## config.mk

```make
export PLATFORM = ihp-sg13g2
export DESIGN_NAME = fir_filter_mc
export DESIGN_NICKNAME = d
export VERILOG_FILES = /design/src/rtl/fir_pkg.sv /design/src/rtl/fir_mac.sv /design/src/rtl/fir_filter_mc.sv
export SDC_FILE = /design/constraint.sdc
export NUM_CORES = 1
export LEC_CHECK = 0
export ABC_AREA = 1
export BUFFER_PORTS_ARGS = -buffer_cell sg13g2_buf_2
export CORE_MARGIN = 22
export CORE_UTILIZATION = 50
export DETAILED_ROUTE_END_ITERATION = 6
export PLACE_DENSITY_LB_ADDON = 0.12
export SYNTH_ARGS = -nofsm -noshare
export SYNTH_HDL_FRONTEND = slang
export SYNTH_SLANG_ARGS = --single-unit
```

## constraint.sdc

```tcl
create_clock -name clk -period 9.35 [get_ports clk]
set_clock_uncertainty 0.1 [all_clocks]
set_input_delay 1.4025 -clock clk [delete_from_list [all_inputs] [get_ports clk]]
set_output_delay 1.4025 -clock clk [all_outputs]
set_load 0.05 [all_outputs]
```

## src/rtl/fir_pkg.sv

```systemverilog
// fir_pkg: shared types and helpers for fir_filter_mc.
//   state_t      - controller state encoding (IDLE, MAC, OUT)
//   sat_res_t    - result of saturate(): clip flag plus 64-bit clamped value
//   calc_ch_w    - channel tag width, at least one bit
//   calc_acc_w   - accumulator width that cannot overflow over TAPS products
//   saturate     - arithmetic shift (floor) followed by clamp to a signed width
package fir_pkg;

    typedef enum logic [1:0] {
        IDLE = 2'd0,
        MAC  = 2'd1,
        OUT  = 2'd2
    } state_t;

    typedef struct packed {
        logic               sat;
        logic signed [63:0] val;
    } sat_res_t;

    function automatic int calc_ch_w(input int channels);
        return (channels > 1) ? $clog2(channels) : 1;
    endfunction

    function automatic int calc_acc_w(input int data_w, input int coef_w, input int taps);
        return data_w + coef_w + $clog2(taps);
    endfunction

    // The accumulator is sign-extended to 64 bits by the caller, so one
    // function serves every parameterisation (ACC_W and OUT_W up to 63).
    function automatic sat_res_t saturate(input logic signed [63:0] acc,
                                          input int shift,
                                          input int out_w);
        sat_res_t           res;
        logic signed [63:0] r;
        logic signed [63:0] hi;
        logic signed [63:0] lo;
        r  = acc >>> shift;
        hi = (64'sd1 <<< (out_w - 1)) - 64'sd1;
        lo = -(64'sd1 <<< (out_w - 1));
        if (r > hi) begin
            res.sat = 1'b1;
            res.val = hi;
        end else if (r < lo) begin
            res.sat = 1'b1;
            res.val = lo;
        end else begin
            res.sat = 1'b0;
            res.val = r;
        end
        return res;
    endfunction

endpackage

```

## src/rtl/fir_mac.sv

```systemverilog
// fir_mac: registered signed multiply-accumulate.
//   clk, rst_n  - clock, synchronous active-low reset
//   clr_i       - zero the accumulator (wins over en_i)
//   en_i        - add a_i * b_i into the accumulator
//   a_i, b_i    - signed operands
//   acc_o       - accumulator register
module fir_mac #(
    parameter int A_W   = 8,
    parameter int B_W   = 8,
    parameter int ACC_W = 19
) (
    input  logic                    clk,
    input  logic                    rst_n,
    input  logic                    clr_i,
    input  logic                    en_i,
    input  logic signed [A_W-1:0]   a_i,
    input  logic signed [B_W-1:0]   b_i,
    output logic signed [ACC_W-1:0] acc_o
);

    localparam int P_W = A_W + B_W;

    logic signed [P_W-1:0]   prod;
    logic signed [ACC_W-1:0] acc_q, acc_d;

    // Operands widened before the multiply so the product is full precision.
    assign prod = P_W'(a_i) * P_W'(b_i);

    always_comb begin
        acc_d = acc_q;
        if (clr_i) begin
            acc_d = '0;
        end else if (en_i) begin
            acc_d = acc_q + ACC_W'(prod);
        end
    end

    always_ff @(posedge clk) begin
        if (!rst_n) begin
            acc_q <= '0;
        end else begin
            acc_q <= acc_d;
        end
    end

    assign acc_o = acc_q;

endmodule

```

## src/rtl/fir_filter_mc.sv

```systemverilog
// fir_filter_mc: multi-channel FIR with one time-shared MAC.
//   clk, rst_n            - clock, synchronous active-low reset
//   input_data/_channel   - signed sample and its channel tag
//   input_data_flag       - sample valid; consumed when input_ready is high
//   input_ready           - high in IDLE: sample or coefficient write accepted
//   coef_wr/_addr/_data   - coefficient write port (shared by all channels)
//   output_data/_channel  - last result and its channel (held between results)
//   output_data_flag      - one-cycle pulse per result
//   output_sat            - result was clipped, valid with output_data_flag
//
// state | meaning
// IDLE  | waiting for a sample; coefficient writes honoured
// MAC   | one product per cycle, k = 0 .. TAPS-1
// OUT   | shift, saturate and register the result; advance channel pointer
module fir_filter_mc
    import fir_pkg::*;
#(
    parameter int DATA_W    = 8,
    parameter int COEF_W    = 8,
    parameter int TAPS      = 8,
    parameter int CHANNELS  = 2,
    parameter int OUT_W     = 16,
    parameter int OUT_SHIFT = 0,
    localparam int CH_W  = calc_ch_w(CHANNELS),
    localparam int AW    = $clog2(TAPS),
    localparam int ACC_W = calc_acc_w(DATA_W, COEF_W, TAPS)
) (
    input  logic                     clk,
    input  logic                     rst_n,
    input  logic signed [DATA_W-1:0] input_data,
    input  logic        [CH_W-1:0]   input_data_channel,
    input  logic                     input_data_flag,
    output logic                     input_ready,
    input  logic                     coef_wr,
    input  logic        [AW-1:0]     coef_addr,
    input  logic signed [COEF_W-1:0] coef_data,
    output logic signed [OUT_W-1:0]  output_data,
    output logic        [CH_W-1:0]   output_data_channel,
    output logic                     output_data_flag,
    output logic                     output_sat
);

    state_t                   state_q, state_d;
    logic        [AW-1:0]     k_q, k_d;
    logic        [CH_W-1:0]   ch_q, ch_d;
    logic signed [COEF_W-1:0] coef_q [TAPS];
    logic signed [DATA_W-1:0] hist_q [CHANNELS][TAPS];
    logic        [AW-1:0]     ptr_q  [CHANNELS];

    logic                     ch_valid;
    logic                     addr_valid;
    logic                     accept;
    logic                     coef_we;
    logic        [AW-1:0]     tap_idx;
    logic signed [ACC_W-1:0]  acc;
    sat_res_t                 sat_res;
    logic                     unused_sat_bits;

    assign input_ready = (state_q == IDLE);

    // Range checks are only needed when the tag/address width can encode
    // values beyond the channel count or filter length.
    if ((2 ** CH_W) == CHANNELS) begin : g_ch_full
        assign ch_valid = 1'b1;
    end else begin : g_ch_chk
        assign ch_valid = (int'(input_data_channel) < CHANNELS);
    end

    if ((2 ** AW) == TAPS) begin : g_addr_full
        assign addr_valid = 1'b1;
    end else begin : g_addr_chk
        assign addr_valid = (int'(coef_addr) < TAPS);
    end

    // Out-of-range channel tags are consumed (handshake completes) but dropped.
    assign accept  = input_data_flag && input_ready && ch_valid;
    assign coef_we = coef_wr && input_ready && addr_valid;

    // Delay-line tap for product k: (ptr - k) mod TAPS, valid for any TAPS.
    always_comb begin
        if (ptr_q[ch_q] >= k_q) begin
            tap_idx = ptr_q[ch_q] - k_q;
        end else begin
            tap_idx = AW'(int'(ptr_q[ch_q]) + TAPS - int'(k_q));
        end
    end

    always_comb begin
        state_d = state_q;
        k_d     = k_q;
        ch_d    = ch_q;
        case (state_q)
            IDLE: begin
                if (accept) begin
                    state_d = MAC;
                    k_d     = '0;
                    ch_d    = input_data_channel;
                end
            end
            MAC: begin
                if (k_q == AW'(TAPS - 1)) begin
                    state_d = OUT;
                end else begin
                    k_d = k_q + AW'(1);
                end
            end
            OUT: begin
                state_d = IDLE;
            end
            default: begin
                state_d = IDLE;
            end
        endcase
    end

    fir_mac #(
        .A_W   (DATA_W),
        .B_W   (COEF_W),
        .ACC_W (ACC_W)
    ) u_mac (
        .clk   (clk),
        .rst_n (rst_n),
        .clr_i (accept),
        .en_i  (state_q == MAC),
        .a_i   (hist_q[ch_q][tap_idx]),
        .b_i   (coef_q[k_q]),
        .acc_o (acc)
    );

    assign sat_res         = saturate(64'(acc), OUT_SHIFT, OUT_W);
    assign unused_sat_bits = ^sat_res.val;

    always_ff @(posedge clk) begin
        if (!rst_n) begin
            state_q             <= IDLE;
            k_q                 <= '0;
            ch_q                <= '0;
            output_data         <= '0;
            output_data_channel <= '0;
            output_data_flag    <= 1'b0;
            output_sat          <= 1'b0;
            for (int t = 0; t < TAPS; t++) begin
                coef_q[t] <= '0;
            end
            for (int c = 0; c < CHANNELS; c++) begin
                ptr_q[c] <= '0;
                for (int t = 0; t < TAPS; t++) begin
                    hist_q[c][t] <= '0;
                end
            end
        end else begin
            state_q          <= state_d;
            k_q              <= k_d;
            ch_q             <= ch_d;
            output_data_flag <= 1'b0;

            if (coef_we) begin
                coef_q[coef_addr] <= coef_data;
            end

            if (accept) begin
                hist_q[input_data_channel][ptr_q[input_data_channel]] <= input_data;
            end

            if (state_q == OUT) begin
                output_data         <= OUT_W'(sat_res.val);
                output_sat          <= sat_res.sat;
                output_data_channel <= ch_q;
                output_data_flag    <= 1'b1;
                ptr_q[ch_q]         <= (ptr_q[ch_q] == AW'(TAPS - 1)) ? '0
                                                                      : ptr_q[ch_q] + AW'(1);
            end
        end
    end

endmodule

```

==> impl_summary.md, run 1 <==
Run status
The run finished with clean final reports.

Final layout
The net count of the finished layout is 2471. The design area is approximately 32000 sq um. The number of fillers in the final layout is 3487. The library cell used most frequently in the layout, excluding fill and tap cells, is sg13g2_nand2_1.

In the layout the commonest cells are 419 x sg13g2_nand2_1, 318 x sg13g2_o21ai_1, 246 x sg13g2_dfrbpq_1, 246 x sg13g2_tiehi, 168 x sg13g2_a21oi_1. Once layout is complete, the utilization of the core stands at 0.551. The repair_antennas step left the layout with diodes totalling 0. The post-synthesis to final-layout area growth is 9.51%. The share of final-layout standard cells stronger than drive strength 1 is 0.0776.

Hold path
The worst hold path belongs to the class flop to flop. The startpoint of the tightest hold check path is hist_q[0][44].

Synth
The post-synthesis compound-gate area fraction was 0.159. The combinational family with the most area after synthesis is simple AND/OR/NAND/NOR gates. The part of the Yosys area used for sequential elements is 0.409. The flip-flop and latch count after synthesis is approximately 250. In this run the cell area of the synthesized design comes to slightly below 30000 sq um. In the synthesized netlist, the number of instances is roughly 2200.

Of the total synthesized cell area, the portion taken by AND, OR, NAND and NOR gates is 0.262. Each instance of the synthesized netlist takes up on average around 14 sq um. Of the total synthesized cell area, the portion taken by XOR and XNOR cells is 0.0743. Counting distinct cell types in the post-synthesis netlist gives 35.

After synthesis, the share of cell area in mux cells is 0.00492. The count of yosys warnings during synthesis is 1.

Worst setup path
On the worst path, the slowest cell contributes a delay of 0.28 ns. The maximum fanout along the worst path is 8. In this run the register-to-register setup slack is ~4.5 ns. The element type at the critical path end is a flop. The worst setup path is of the flop to flop kind. The standard cell with the maximum stage delay on the critical path is sg13g2_nand3_1.

The required time reported for the critical path endpoint is roughly 9.4 ns. The end of the critical path is u_mac.acc_o[17]. The worst register-to-register path ends at u_mac.acc_o[17].

Measured in cells, the most critical reg-to-reg path has a length of 45. The signal arrival time at the worst endpoint is roughly 4.9 ns. Counting stages on the worst path, the most repeated cell is sg13g2_nand2_2. STA classifies the critical path startpoint as a flop.

Timing
The hold violation total from the final report is 0. Derived from the worst setup path, the maximum achievable clock frequency is 0.206 GHz. The final critical-path share of the clock period is 0.519. In the final timing run, aggregate negative setup slack is 0 ns. Setup repair after global routing left no endpoint under its margin. Headroom to the max-slew limit came out at 0.831. The transition time at the pin with the least slew margin is ~0.42 ns. The number of pins exceeding their max-slew limit in the final report is 0. The max-fanout violation count is 0.

After layout, the minimum clock period comes to 4.85 ns. The number of failing setup endpoints in the final timing report is 0.

CTS
Counting every sink on the clock net gives around 250. Once the clock tree was built, the resizer swapped 0 gates to a different size. The maximum clock insertion buffer count is 3. TritonCTS built the clock tree. The root cell of the clock tree is sg13g2_buf_8. Buffers inserted during clock tree synthesis total 40. The register clock-pin slew on the reported worst setup and hold paths is ~0.030 ns. Post-CTS timing repair inserted 0 buffers for setup.

The clock reaches the later pin of the worst-skew pair after around 0.30 ns. Buffers inserted to repair hold after CTS numbered 0. The H-tree depth is 3.

Drt
For this block, wires on Metal2 add up to approximately 31 mm. The number of nets with antenna violations after detailed routing is 0. For this block, the routed nets add up to ~56 mm of wire. After detailed routing, the average wire length per cell comes to 22.7 um. The sum of Metal4 wire segment lengths after detailed routing is approximately 2.1 mm. After detailed routing, the number of vias per cell comes to around 5.7. The number of vias after detailed routing is between 10000 and 15000. The routed length on Metal3 is between 20 and 25 mm. The detailed-router iteration count before antenna repair is 5.

The detailed router finished its first iteration with approximately 640 violations. The DRC violation count after routing is 0.

Die
The die covers just over 80000 sq um. The initial utilization of the core area, before any placement, comes to 0.503. The die extent in y is 287 um.

The floorplan has between 60 and 70 rows. The area of the core is between 50000 and 60000 sq um. The flow inserted 0 tap cells. Measured along the x axis, the die boundary spans 287 um.

The count of pins on the block boundary is 44.

Global route
The global-route wire length before repair is 89.1 mm. The number of global-route vias before repair was ~14000. Entering global routing, the biggest net connects 9 pins. In the global route stage, overall resource usage came out at 0.0903. Summed over all layers, the global routing overflow is 0.

The initial antenna violation count is 0.

Power
In this run the power density over the cells is ~79 nW/um^2. The static power due to leakage is roughly 1800 nW. Across the VDD grid, the largest voltage drop is roughly 3.7 mV.

Place
After detailed placement, the total cell area comes to between 30000 and 40000 sq um. The final weighted congestion of routability-driven global placement is roughly 0.48. The estimated wirelength of the detail-placed design is ~44 mm. Input and output buffers added on the ports amount to 43.

Run
Across the run, the number of max-cap violations was 0.
==> worst max-delay path: cells and delay by family (launching register included) <==
family                 cells  cell delay [ns]
AO/OA/AOI/OAI              3             0.29
buffers and inverters      7             0.97
flip-flops                 1             0.19
AND/OR/NAND/NOR           35             3.20
==> flip-flops by register name, indices dropped and copies added (netlist names), named ones only <==
register and count:
output_sat 1, u_mac.acc_o 19, coef_q 64, output_data_flag 1
hist_q 128, k_q 3, ch_q 1, state_q 2
output_data_channel 1, ptr_q 6, output_data 16
==> stage by stage <==
| step | power [mW] | worst slack, ns | hold slack, ns | cells |
|---|---|---|---|---|
| floorplan | 1.65 | 5.74 | 0.166 | 2416 |
| global placement | 1.68 | 4.65 | 0.175 | 2405 |
| detailed placement | 1.68 | 4.57 | 0.179 | 2405 |
| CTS | 2.56 | 4.54 | 0.187 | 2447 |
| global route | 2.62 | 3.93 | 0.200 | 2447 |
| finish | 2.55 | 4.50 | 0.184 | 2447 |
==> report_power, final <==
group | switching [mW] | total, mW | internal [mW]
sequential | 0.0114 | 1.47 | 1.46
clock | 0.310 | 0.879 | 0.568
combinational | 0.136 | 0.198 | 0.0620
total | 0.457 | 2.55 | 2.09
==> cells by family after synthesis <==
| group | count (synthesis) |
|---|---|
| AO/OA/AOI/OAI | 508 |
| XOR/XNOR | 151 |
| buffers and inverters | 315 |
| flip-flops | 246 |
| multiplexers | 8 |
| other | 1 |
| AND/OR/NAND/NOR | 942 |
==> worst min-delay path by stage <==
stage	end	depth (start not counted)
finish	hist_q[0][44]	2
global route	coef_q[0][0]	2
CTS	hist_q[0][62]	2
detailed placement	coef_q[7][0]	2
global placement	hist_q[0][57]	2
floorplan	coef_q[2][3]	2
==> per-layer routing <==
metal | GRT usage | part of all wire | vias to the layer above
Metal5 | 0 | 0.00097 | -
Metal4 | 0.00260 | 0.037 | 4
Metal2 | 0.236 | 0.55 | 6126
Metal3 | 0.134 | 0.41 | 281
Metal1 | - | - | 7447
==> synth_stat cells, drive strengths merged <==
library cell	n	area, sq um
nand2	494	3860
o21ai	318	2880
dfrbpq	246	12100
a21oi	175	1630
buf	164	1830
inv	151	842
nor2	147	1090
nand3	116	1050
nor2b	99	913
xnor2	89	1290
nand2b	63	593
xor2	62	900
and2	16	147
a21o	11	140
mux2	8	145
a22oi	4	43.4
nor3	2	18.1
and3	1	12.7
nand3b	1	12.7
nand4	1	10.9
nor4	1	21.8
or2	1	9.07
tiehi	1	7.26
==> final cells by class <==
class,count,area (sq um),share of cell area
clock buffer,41,1660,0.0515
clock inverter,1,7.26,0.000225
sequential,246,12100,0.373
inverter,151,842,0.0261
multi-input combinational,1609,14800,0.457
timing repair buffer,153,1190,0.0368
tie,246,1790,0.0553
Note: power is estimated with default switching activity, not from simulation.
==> run 2: changes to the inputs <==
Settings changed: ABC_AREA 1 to 0.
Clock period 9.35 ns to 4.9 ns, I/O delays scaled along.
==> impl_summary.md, run 2 <==
Drt
The count of routing violations after the opening detailed-route iteration is 845 (+32%). The final routed wire length divided by cell count is 27.3 um (+20%). The total wire length is 67.3 mm (+21%).

The DRC violation count after routing came to 0 (unchanged). The detailed-router iteration count before antenna repair came to 5 (unchanged). The via density per instance came to 6.22 (+9.9%).

The number of vias after detailed routing is 15300 (+11%). The number of nets with antenna violations after detailed routing is 0 (unchanged).

Hold path
The type of the worst min-delay path is flop to flop. The cell depth of the worst min-delay path came to 2 (unchanged).

Final layout
The number of flip-flops under the largest register name is 128 (unchanged). Compared with the post-synthesis result, the final layout area differs by 9.06%. The register with the most flip-flops in the final layout is hist_q.

The antenna diode instance count came to 0 (unchanged). In the layout the commonest cells are 258 x sg13g2_o21ai_1, 246 x sg13g2_dfrbpq_1, 246 x sg13g2_tiehi. The net count of the finished layout is 2484 (+0.53%).

The library cell used most frequently in the layout, excluding fill and tap cells, is sg13g2_o21ai_1. The design area is 35500 sq um (+9.7%). The share of final-layout standard cells stronger than drive strength 1 is 0.0504 (-0.0273).

Place
The minimum setup slack after placement came to 0.157 ns (-4.41 ns). The estimated wirelength of the detail-placed design was 54.6 mm (+24%). The final weighted congestion of routability-driven global placement is 0.511 (+6.3%). The area of placed instances is 33600 sq um (+9.6%). The number of buffers added on ports came to 43 (unchanged).

CTS
The register clock-pin slew on the reported worst setup and hold paths came to 0.03 ns (about the same). The number of clock sinks is 246 (unchanged). The CTS buffer count came to 40 (unchanged). The cts-stage hold buffer count is 0 (unchanged). The root cell of the clock tree is sg13g2_buf_8. The clock insertion delay at the later pin of the skew report is 0.31 ns (about the same). The CTS tree is built. The H-tree depth came to 3 (unchanged). The maximum clock insertion buffer count is 3 (unchanged).

Timing
The max-fanout violation count is 0 (unchanged). The final critical-path share of the clock period is 0.921 (+0.403). The transition time at the pin with the least slew margin came to 0.735 ns (+0.311 ns). The post-route setup TNS is 0 ns (unchanged). The fmax was 0.222 GHz (+7.4%).

The smallest hold slack is 0.185 ns (+0.000687 ns). The number of failing setup endpoints in the final timing report is 0 (unchanged). The hold violation total from the final report is 0 (unchanged). The number of pins exceeding their max-slew limit in the final report is 0 (unchanged). The least setup slack across all paths after layout is 0.386 ns (-4.12 ns). The shortest period the worst path allows is 4.51 ns (-0.335 ns). The tightest slew margin relative to the limit was 0.707 (-0.124).

Worst setup path
The most frequent cell on the critical path is sg13g2_mux2_1. The worst setup path is captured at a flop. The standard cell with the maximum stage delay on the critical path is sg13g2_mux2_1. The signal arrival time at the worst endpoint was 4.60 ns (-0.32 ns). The category of the most critical setup path is flop to flop. The buffers plus inverters on the worst setup path is 4 (-3). The maximum fanout along the worst path is 7 (-1). The kind of cell with the highest combined delay along the critical path is compound AO/OA/AOI/OAI gates. The required time reported for the critical path endpoint came to 4.99 ns (-4.44 ns). The worst-case reg-to-reg path depth is 25 (-44%). The number of stages on the worst setup path is 25 (-44%). The delay contributed by the slowest stage of the critical path is 0.25 ns (-0.03 ns).

The type of origin of the critical path is a flop.

Global route
The global routing usage summed across all routing layers is 0.0977 (+0.00740). The initial antenna violation count came to 0 (unchanged). The largest net degree at the start of global routing is 9 (unchanged).

The global-route wire length before repair is 103 mm (+16%). The number of global-route vias before repair came to 15300 (+9.6%). The total congestion overflow was 0 (unchanged).

Die
The area enclosed by the die boundary is 89400 sq um (+8.6%). The die boundary width was 299 um (+4.2%). The area of the core was 64600 sq um (+10%).

The die extent in y is 299 um (+4.2%). The number of tap cells inserted is 0 (unchanged). The count of pins on the block boundary is 44 (unchanged). The standard-cell row count is 67 (+4.7%).

The effective utilization at floorplan came to 0.504 (+0.000549).

Run status
The run finished with clean final reports.

Synth
The biggest area consumer among synthesized cells is sg13g2_dfrbpq_1. The number of distinct library cells after synthesis is 41 (+17%). The mean instance size in the synthesized netlist was 14.9 sq um (+9.9%). The netlist area before placement is 32500 sq um (+10%). The most used flip-flop cell after synthesis is sg13g2_dfrbpq_1. After synthesis, the most frequently instantiated cells are 258 x sg13g2_o21ai_1, 246 x sg13g2_dfrbpq_1, 231 x sg13g2_nand2_1. The part of the Yosys area used for sequential elements was 0.371 (-0.0378). The number of instances in the synthesized netlist is 2177 (+0.28%). The most common cell in the netlist is sg13g2_o21ai_1. The share of the synthesized area in the top cell type is 0.371 (-0.0378). Ranked by total cell area, the synthesized netlist is headed by sg13g2_dfrbpq_1 37%, sg13g2_o21ai_1 7.2%, sg13g2_mux2_1 5.6%. The count of yosys warnings during synthesis is 1 (unchanged). The flip-flop and latch count after synthesis is 246 (unchanged).

Power
The power density over the cells was 136 nW/um^2 (+73%). The static power due to leakage was 1980 nW (+13%). The overall power after layout was 4.84 mW (+90%).

The worst IR drop on VDD is 6.76 mV (+81%).

Run
The count of max-cap constraint violations is 0 (unchanged).
## run 2: changes by cell type after synthesis, moves of 32 or more
cell and change:
sg13g2_nand2_2 -73, sg13g2_nand2b_1 -39, sg13g2_nor2_1 +35, sg13g2_mux2_1 +93, sg13g2_nand3_1 +38, sg13g2_inv_1 -56, sg13g2_nor2b_1 -72, sg13g2_a21o_1 +58
sg13g2_o21ai_1 -60, sg13g2_buf_1 +79, sg13g2_xnor2_1 +32, sg13g2_mux4_1 +45, sg13g2_nand2_1 -188
## run 2: timing repair
item | CTS | global route
endpoints found under the setup margin | 0 | 7
setup buffers | 0 | 19
hold endpoints to repair | 0 | 0
gates resized for setup | 0 | 4
## run 2: routing by layer
metal	vias to the layer above	wire [um]	global-route usage
Metal3	319	32000	0.169
Metal1	7997	-	-
Metal2	7000	33200	0.223
Metal5	-	7	0
Metal4	2	2130	0.00496
## run 2: logic make-up (layout without fill, tap and decap cells)
group,after synthesis,in the layout,synth area share
DFF,246,246,0.371
AOI/OAI and AO/OA,539,539,0.165
buffers and inverters,351,390,0.0939
muxes,147,147,0.110
other,1,246,0.000223
and+or+nand+nor,739,739,0.192
xor gates and xnor gates,154,154,0.0688
## run 2: worst reg2reg max path, stage delays in order (launching register included)
cell	delay [ns]
sg13g2_dfrbpq_1	0.20
sg13g2_buf_2	0.17
sg13g2_mux2_1	0.21
sg13g2_xnor2_1	0.15
sg13g2_xor2_1	0.14
sg13g2_buf_2	0.17
sg13g2_buf_1	0.16
sg13g2_buf_1	0.17
sg13g2_nand3_1	0.18
sg13g2_a22oi_1	0.20
sg13g2_nor4_1	0.11
sg13g2_nor4_2	0.21
sg13g2_mux2_1	0.25
sg13g2_nand3_1	0.09
sg13g2_nand4_1	0.19
sg13g2_a21oi_1	0.18
sg13g2_a221oi_1	0.16
sg13g2_o21ai_1	0.17
sg13g2_a21oi_2	0.10
sg13g2_or3_1	0.20
sg13g2_a221oi_1	0.18
sg13g2_or3_1	0.16
sg13g2_a21oi_2	0.09
sg13g2_o21ai_1	0.16
sg13g2_mux2_1	0.20
sg13g2_mux2_1	0.13
## run 2: cell type report
class | count | area (sq um)
Fill cell | 3626 | 29100
Clock buffer | 41 | 1660
Timing Repair Buffer | 257 | 2040
Multi-Input combinational cell | 1579 | 17400
Tie cell | 246 | 1790
Inverter | 90 | 494
Clock inverter | 2 | 10.9
Sequential cell | 246 | 12100
## run 2: worst paths after layout
kind	start	to	slack, ns
setup reg to reg	flop	u_mac.acc_o[18]	0.39
hold reg to reg	coef_q[1][3]	coef_q[1][3]	0.18
setup / recovery	flop	u_mac.acc_o[18]	0.39
hold / removal	coef_q[1][3]	coef_q[1][3]	0.18
## run 2: through the flow
step                std cells   util
floorplan                2422      -
global placement         2399  0.520
detailed placement       2399  0.520
CTS                      2442  0.546
global route             2461  0.549
finish                   2461  0.549
## run 2: where the power goes
group,switching (mW),internal (mW)
clock,0.598,1.08
combinational,0.202,0.151
sequential,0.0216,2.78
total,0.822,4.01
==> run 3: changes to the inputs <==
Settings changed: CORE_MARGIN 22 to 18.
==> impl_summary.md, run 3 (same netlist as run 2, synthesis figures left out) <==
Final layout
The final standard cell count with taps included and fillers excluded is 2450 (-0.45%). The number of flip-flops under the largest register name is 128 (unchanged). The post-synthesis to final-layout area growth is 8.91%.

The share of final-layout standard cells stronger than drive strength 1 is 0.0527 (+0.00227). The final core utilization was 0.550 (about the same). The net count of the finished layout came to 2474 (-0.40%).

Leaving out fill and tap cells, the most frequent cell in the layout is sg13g2_o21ai_1. The number of fillers in the final layout is 3617 (-0.25%). In the layout the commonest cells are 258 x sg13g2_o21ai_1, 246 x sg13g2_dfrbpq_1, 246 x sg13g2_tiehi. The antenna diode instance count was 0 (unchanged).

The register containing the most flip-flops in the final layout is hist_q.

Place
The estimated wirelength of the detail-placed design was 53.6 mm (-1.7%). The final weighted congestion of routability-driven global placement is 0.500 (-2.1%). The number of buffers added on ports is 43 (unchanged).

The total instance count after detailed placement came to 2396 (-0.13%).

Run status
The flow ran to the end, and the final reports show no timing, DRC or antenna violations.

Drt
The via density per instance was 6.21 (-0.21%). The sum of Metal4 wire segment lengths after detailed routing is 1.84 mm (-14%). The routed length on Metal3 came to 31.3 mm (-2.3%). The DRC violation count after routing was 0 (unchanged). The count of routing violations after the opening detailed-route iteration came to 880 (+4.1%). The number of vias after detailed routing was 15200 (-0.65%).

The detailed-router iteration count before antenna repair is 5 (unchanged). The final routed wire length divided by cell count was 27.1 um (-0.86%). The total wire length is 66.4 mm (-1.3%).

The number of nets with antenna violations after detailed routing is 0 (unchanged). The post-route Metal2 wirelength is 33.3 mm (+0.46%).

Die
The area of the core is 64400 sq um (-0.19%). The die boundary width is 291 um (-2.7%). The area enclosed by the die boundary was 84700 sq um (-5.3%).

The standard-cell row count was 67 (unchanged). The count of pins on the block boundary is 44 (unchanged). The die extent in y is 291 um (-2.7%).

The number of tap cells inserted was 0 (unchanged). The effective utilization at floorplan is 0.505 (+0.000950).

Timing
The shortest period the worst path allows is 4.60 ns (+0.0855 ns). The transition time at the pin with the least slew margin was 0.736 ns (+0.000778 ns). The max-fanout violation count is 0 (unchanged). The tightest slew margin relative to the limit is 0.706 (about the same). The hold violation total from the final report was 0 (unchanged). The number of pins exceeding their max-slew limit in the final report is 0 (unchanged). The smallest hold slack is 0.183 ns (-0.00143 ns). The post-route setup TNS is 0 ns (unchanged). The final critical-path share of the clock period is 0.939 (+0.0174). The number of failing setup endpoints in the final timing report was 0 (unchanged). The fmax is 0.217 GHz (-1.9%).

Power
The power density over the cells is 137 nW/um^2 (+0.23%). The worst IR drop on VDD is 2.52 mV (-63%). The static power due to leakage came to 1970 nW (-0.23%).

Worst setup path
The category of the most critical setup path is flop to flop. STA classifies the critical path endpoint as a flop. The worst register-to-register path begins at k_q[0]. The type of origin of the critical path is a flop. The maximum fanout along the worst path is 8 (+1). In this run the worst setup path begins at k_q[0]. The required time reported for the critical path endpoint was 4.98 ns (about the same). The signal arrival time at the worst endpoint was 4.68 ns (+0.08 ns).

CTS
The CTS tree is built. The cts-stage hold buffer count is 0 (unchanged). The maximum clock insertion buffer count is 3 (unchanged). The CTS buffer count is 40 (unchanged). The tree is rooted in a sg13g2_buf_8. The H-tree depth is 3 (unchanged). The clock insertion delay at the later pin of the skew report is 0.31 ns (about the same). The number of clock sinks is 246 (unchanged). The register clock-pin slew on the reported worst setup and hold paths is 0.03 ns (about the same).

Run
The count of max-cap constraint violations was 0 (unchanged).

Hold path
The startpoint of the tightest hold check path is coef_q[7][7]. The tightest min-delay check is of the flop to flop type.

Global route
The total congestion overflow was 0 (unchanged). The largest net degree at the start of global routing is 9 (unchanged). The global routing usage summed across all routing layers is 0.102 (+0.00405).

The number of global-route vias before repair is 15300 (-0.14%). The initial antenna violation count is 0 (unchanged). The global-route wire length before repair came to 102 mm (-0.59%).
-- run 3: cell count changes in the layout (fill, tap and decap cells not counted), sizes merged --
cell  previous run  this run
buf            298       288
inv             92        91
-- run 3: power by group --
group	switching, mW	total, mW	internal [mW]
logic	0.200	0.349	0.149
registers	0.0220	2.80	2.78
clock network	0.606	1.69	1.08
total	0.829	4.84	4.01
-- run 3: final cells by class --
type	instances	area, sq um	share of cell area
tie cells	246	1790	0.0504
multi-input cells	1579	17400	0.492
flip-flops and latches	246	12100	0.340
repair buffers	247	2000	0.0564
inverters	90	494	0.0139
clock inverters	1	7.26	0.000205
clock buffers	41	1660	0.0470
-- run 3: critical path, stage by stage, from the launching register on --
cell	delay, ns
sg13g2_dfrbpq_1	0.26
sg13g2_xor2_1	0.18
sg13g2_buf_8	0.11
sg13g2_buf_2	0.12
sg13g2_buf_1	0.14
sg13g2_mux2_1	0.22
sg13g2_mux4_1	0.27
sg13g2_mux2_1	0.19
sg13g2_buf_1	0.17
sg13g2_buf_1	0.15
sg13g2_a22oi_1	0.14
sg13g2_a21o_1	0.15
sg13g2_nand3_1	0.10
sg13g2_mux2_1	0.19
sg13g2_nand3_1	0.07
sg13g2_nand4_1	0.21
sg13g2_a21oi_2	0.14
sg13g2_a221oi_1	0.10
sg13g2_buf_2	0.12
sg13g2_o21ai_1	0.14
sg13g2_a21oi_2	0.13
sg13g2_or3_1	0.21
sg13g2_a221oi_1	0.17
sg13g2_or3_1	0.15
sg13g2_a21oi_2	0.08
sg13g2_o21ai_1	0.14
sg13g2_mux2_1	0.20
sg13g2_mux2_1	0.13
-- run 3: worst paths after layout --
| kind | end | slack, ns | cells past startpoint |
|---|---|---|---|
| setup / recovery | u_mac.acc_o[18] | 0.30 | 27 |
| hold / removal | coef_q[7][7] | 0.18 | 2 |
| setup reg to reg | u_mac.acc_o[18] | 0.30 | 27 |
| hold reg to reg | coef_q[7][7] | 0.18 | 2 |
-- run 3: repair_timing --
item                       4_1_cts  5_1_grt
setup endpoints to repair        0        5
setup buffers                    0       12
resized for setup                0        2
-- run 3: per-stage QoR --
step	worst slack, ns	cell area (sq um)	power, mW
floorplan	0.863	34300	3.10
global placement	0.330	33600	3.16
detailed placement	0.272	33600	3.16
CTS	0.262	35300	4.84
global route	-0.0226	35400	4.96
finish	0.300	35400	4.84
-- run 3: layer usage --
metal   up-vias  track usage  part of all wire
Metal1     7966            -                 -
Metal2     6933        0.238              0.50
Metal3      314        0.174              0.47
Metal4        5      0.00172             0.028
Metal5        -            0           0.00026
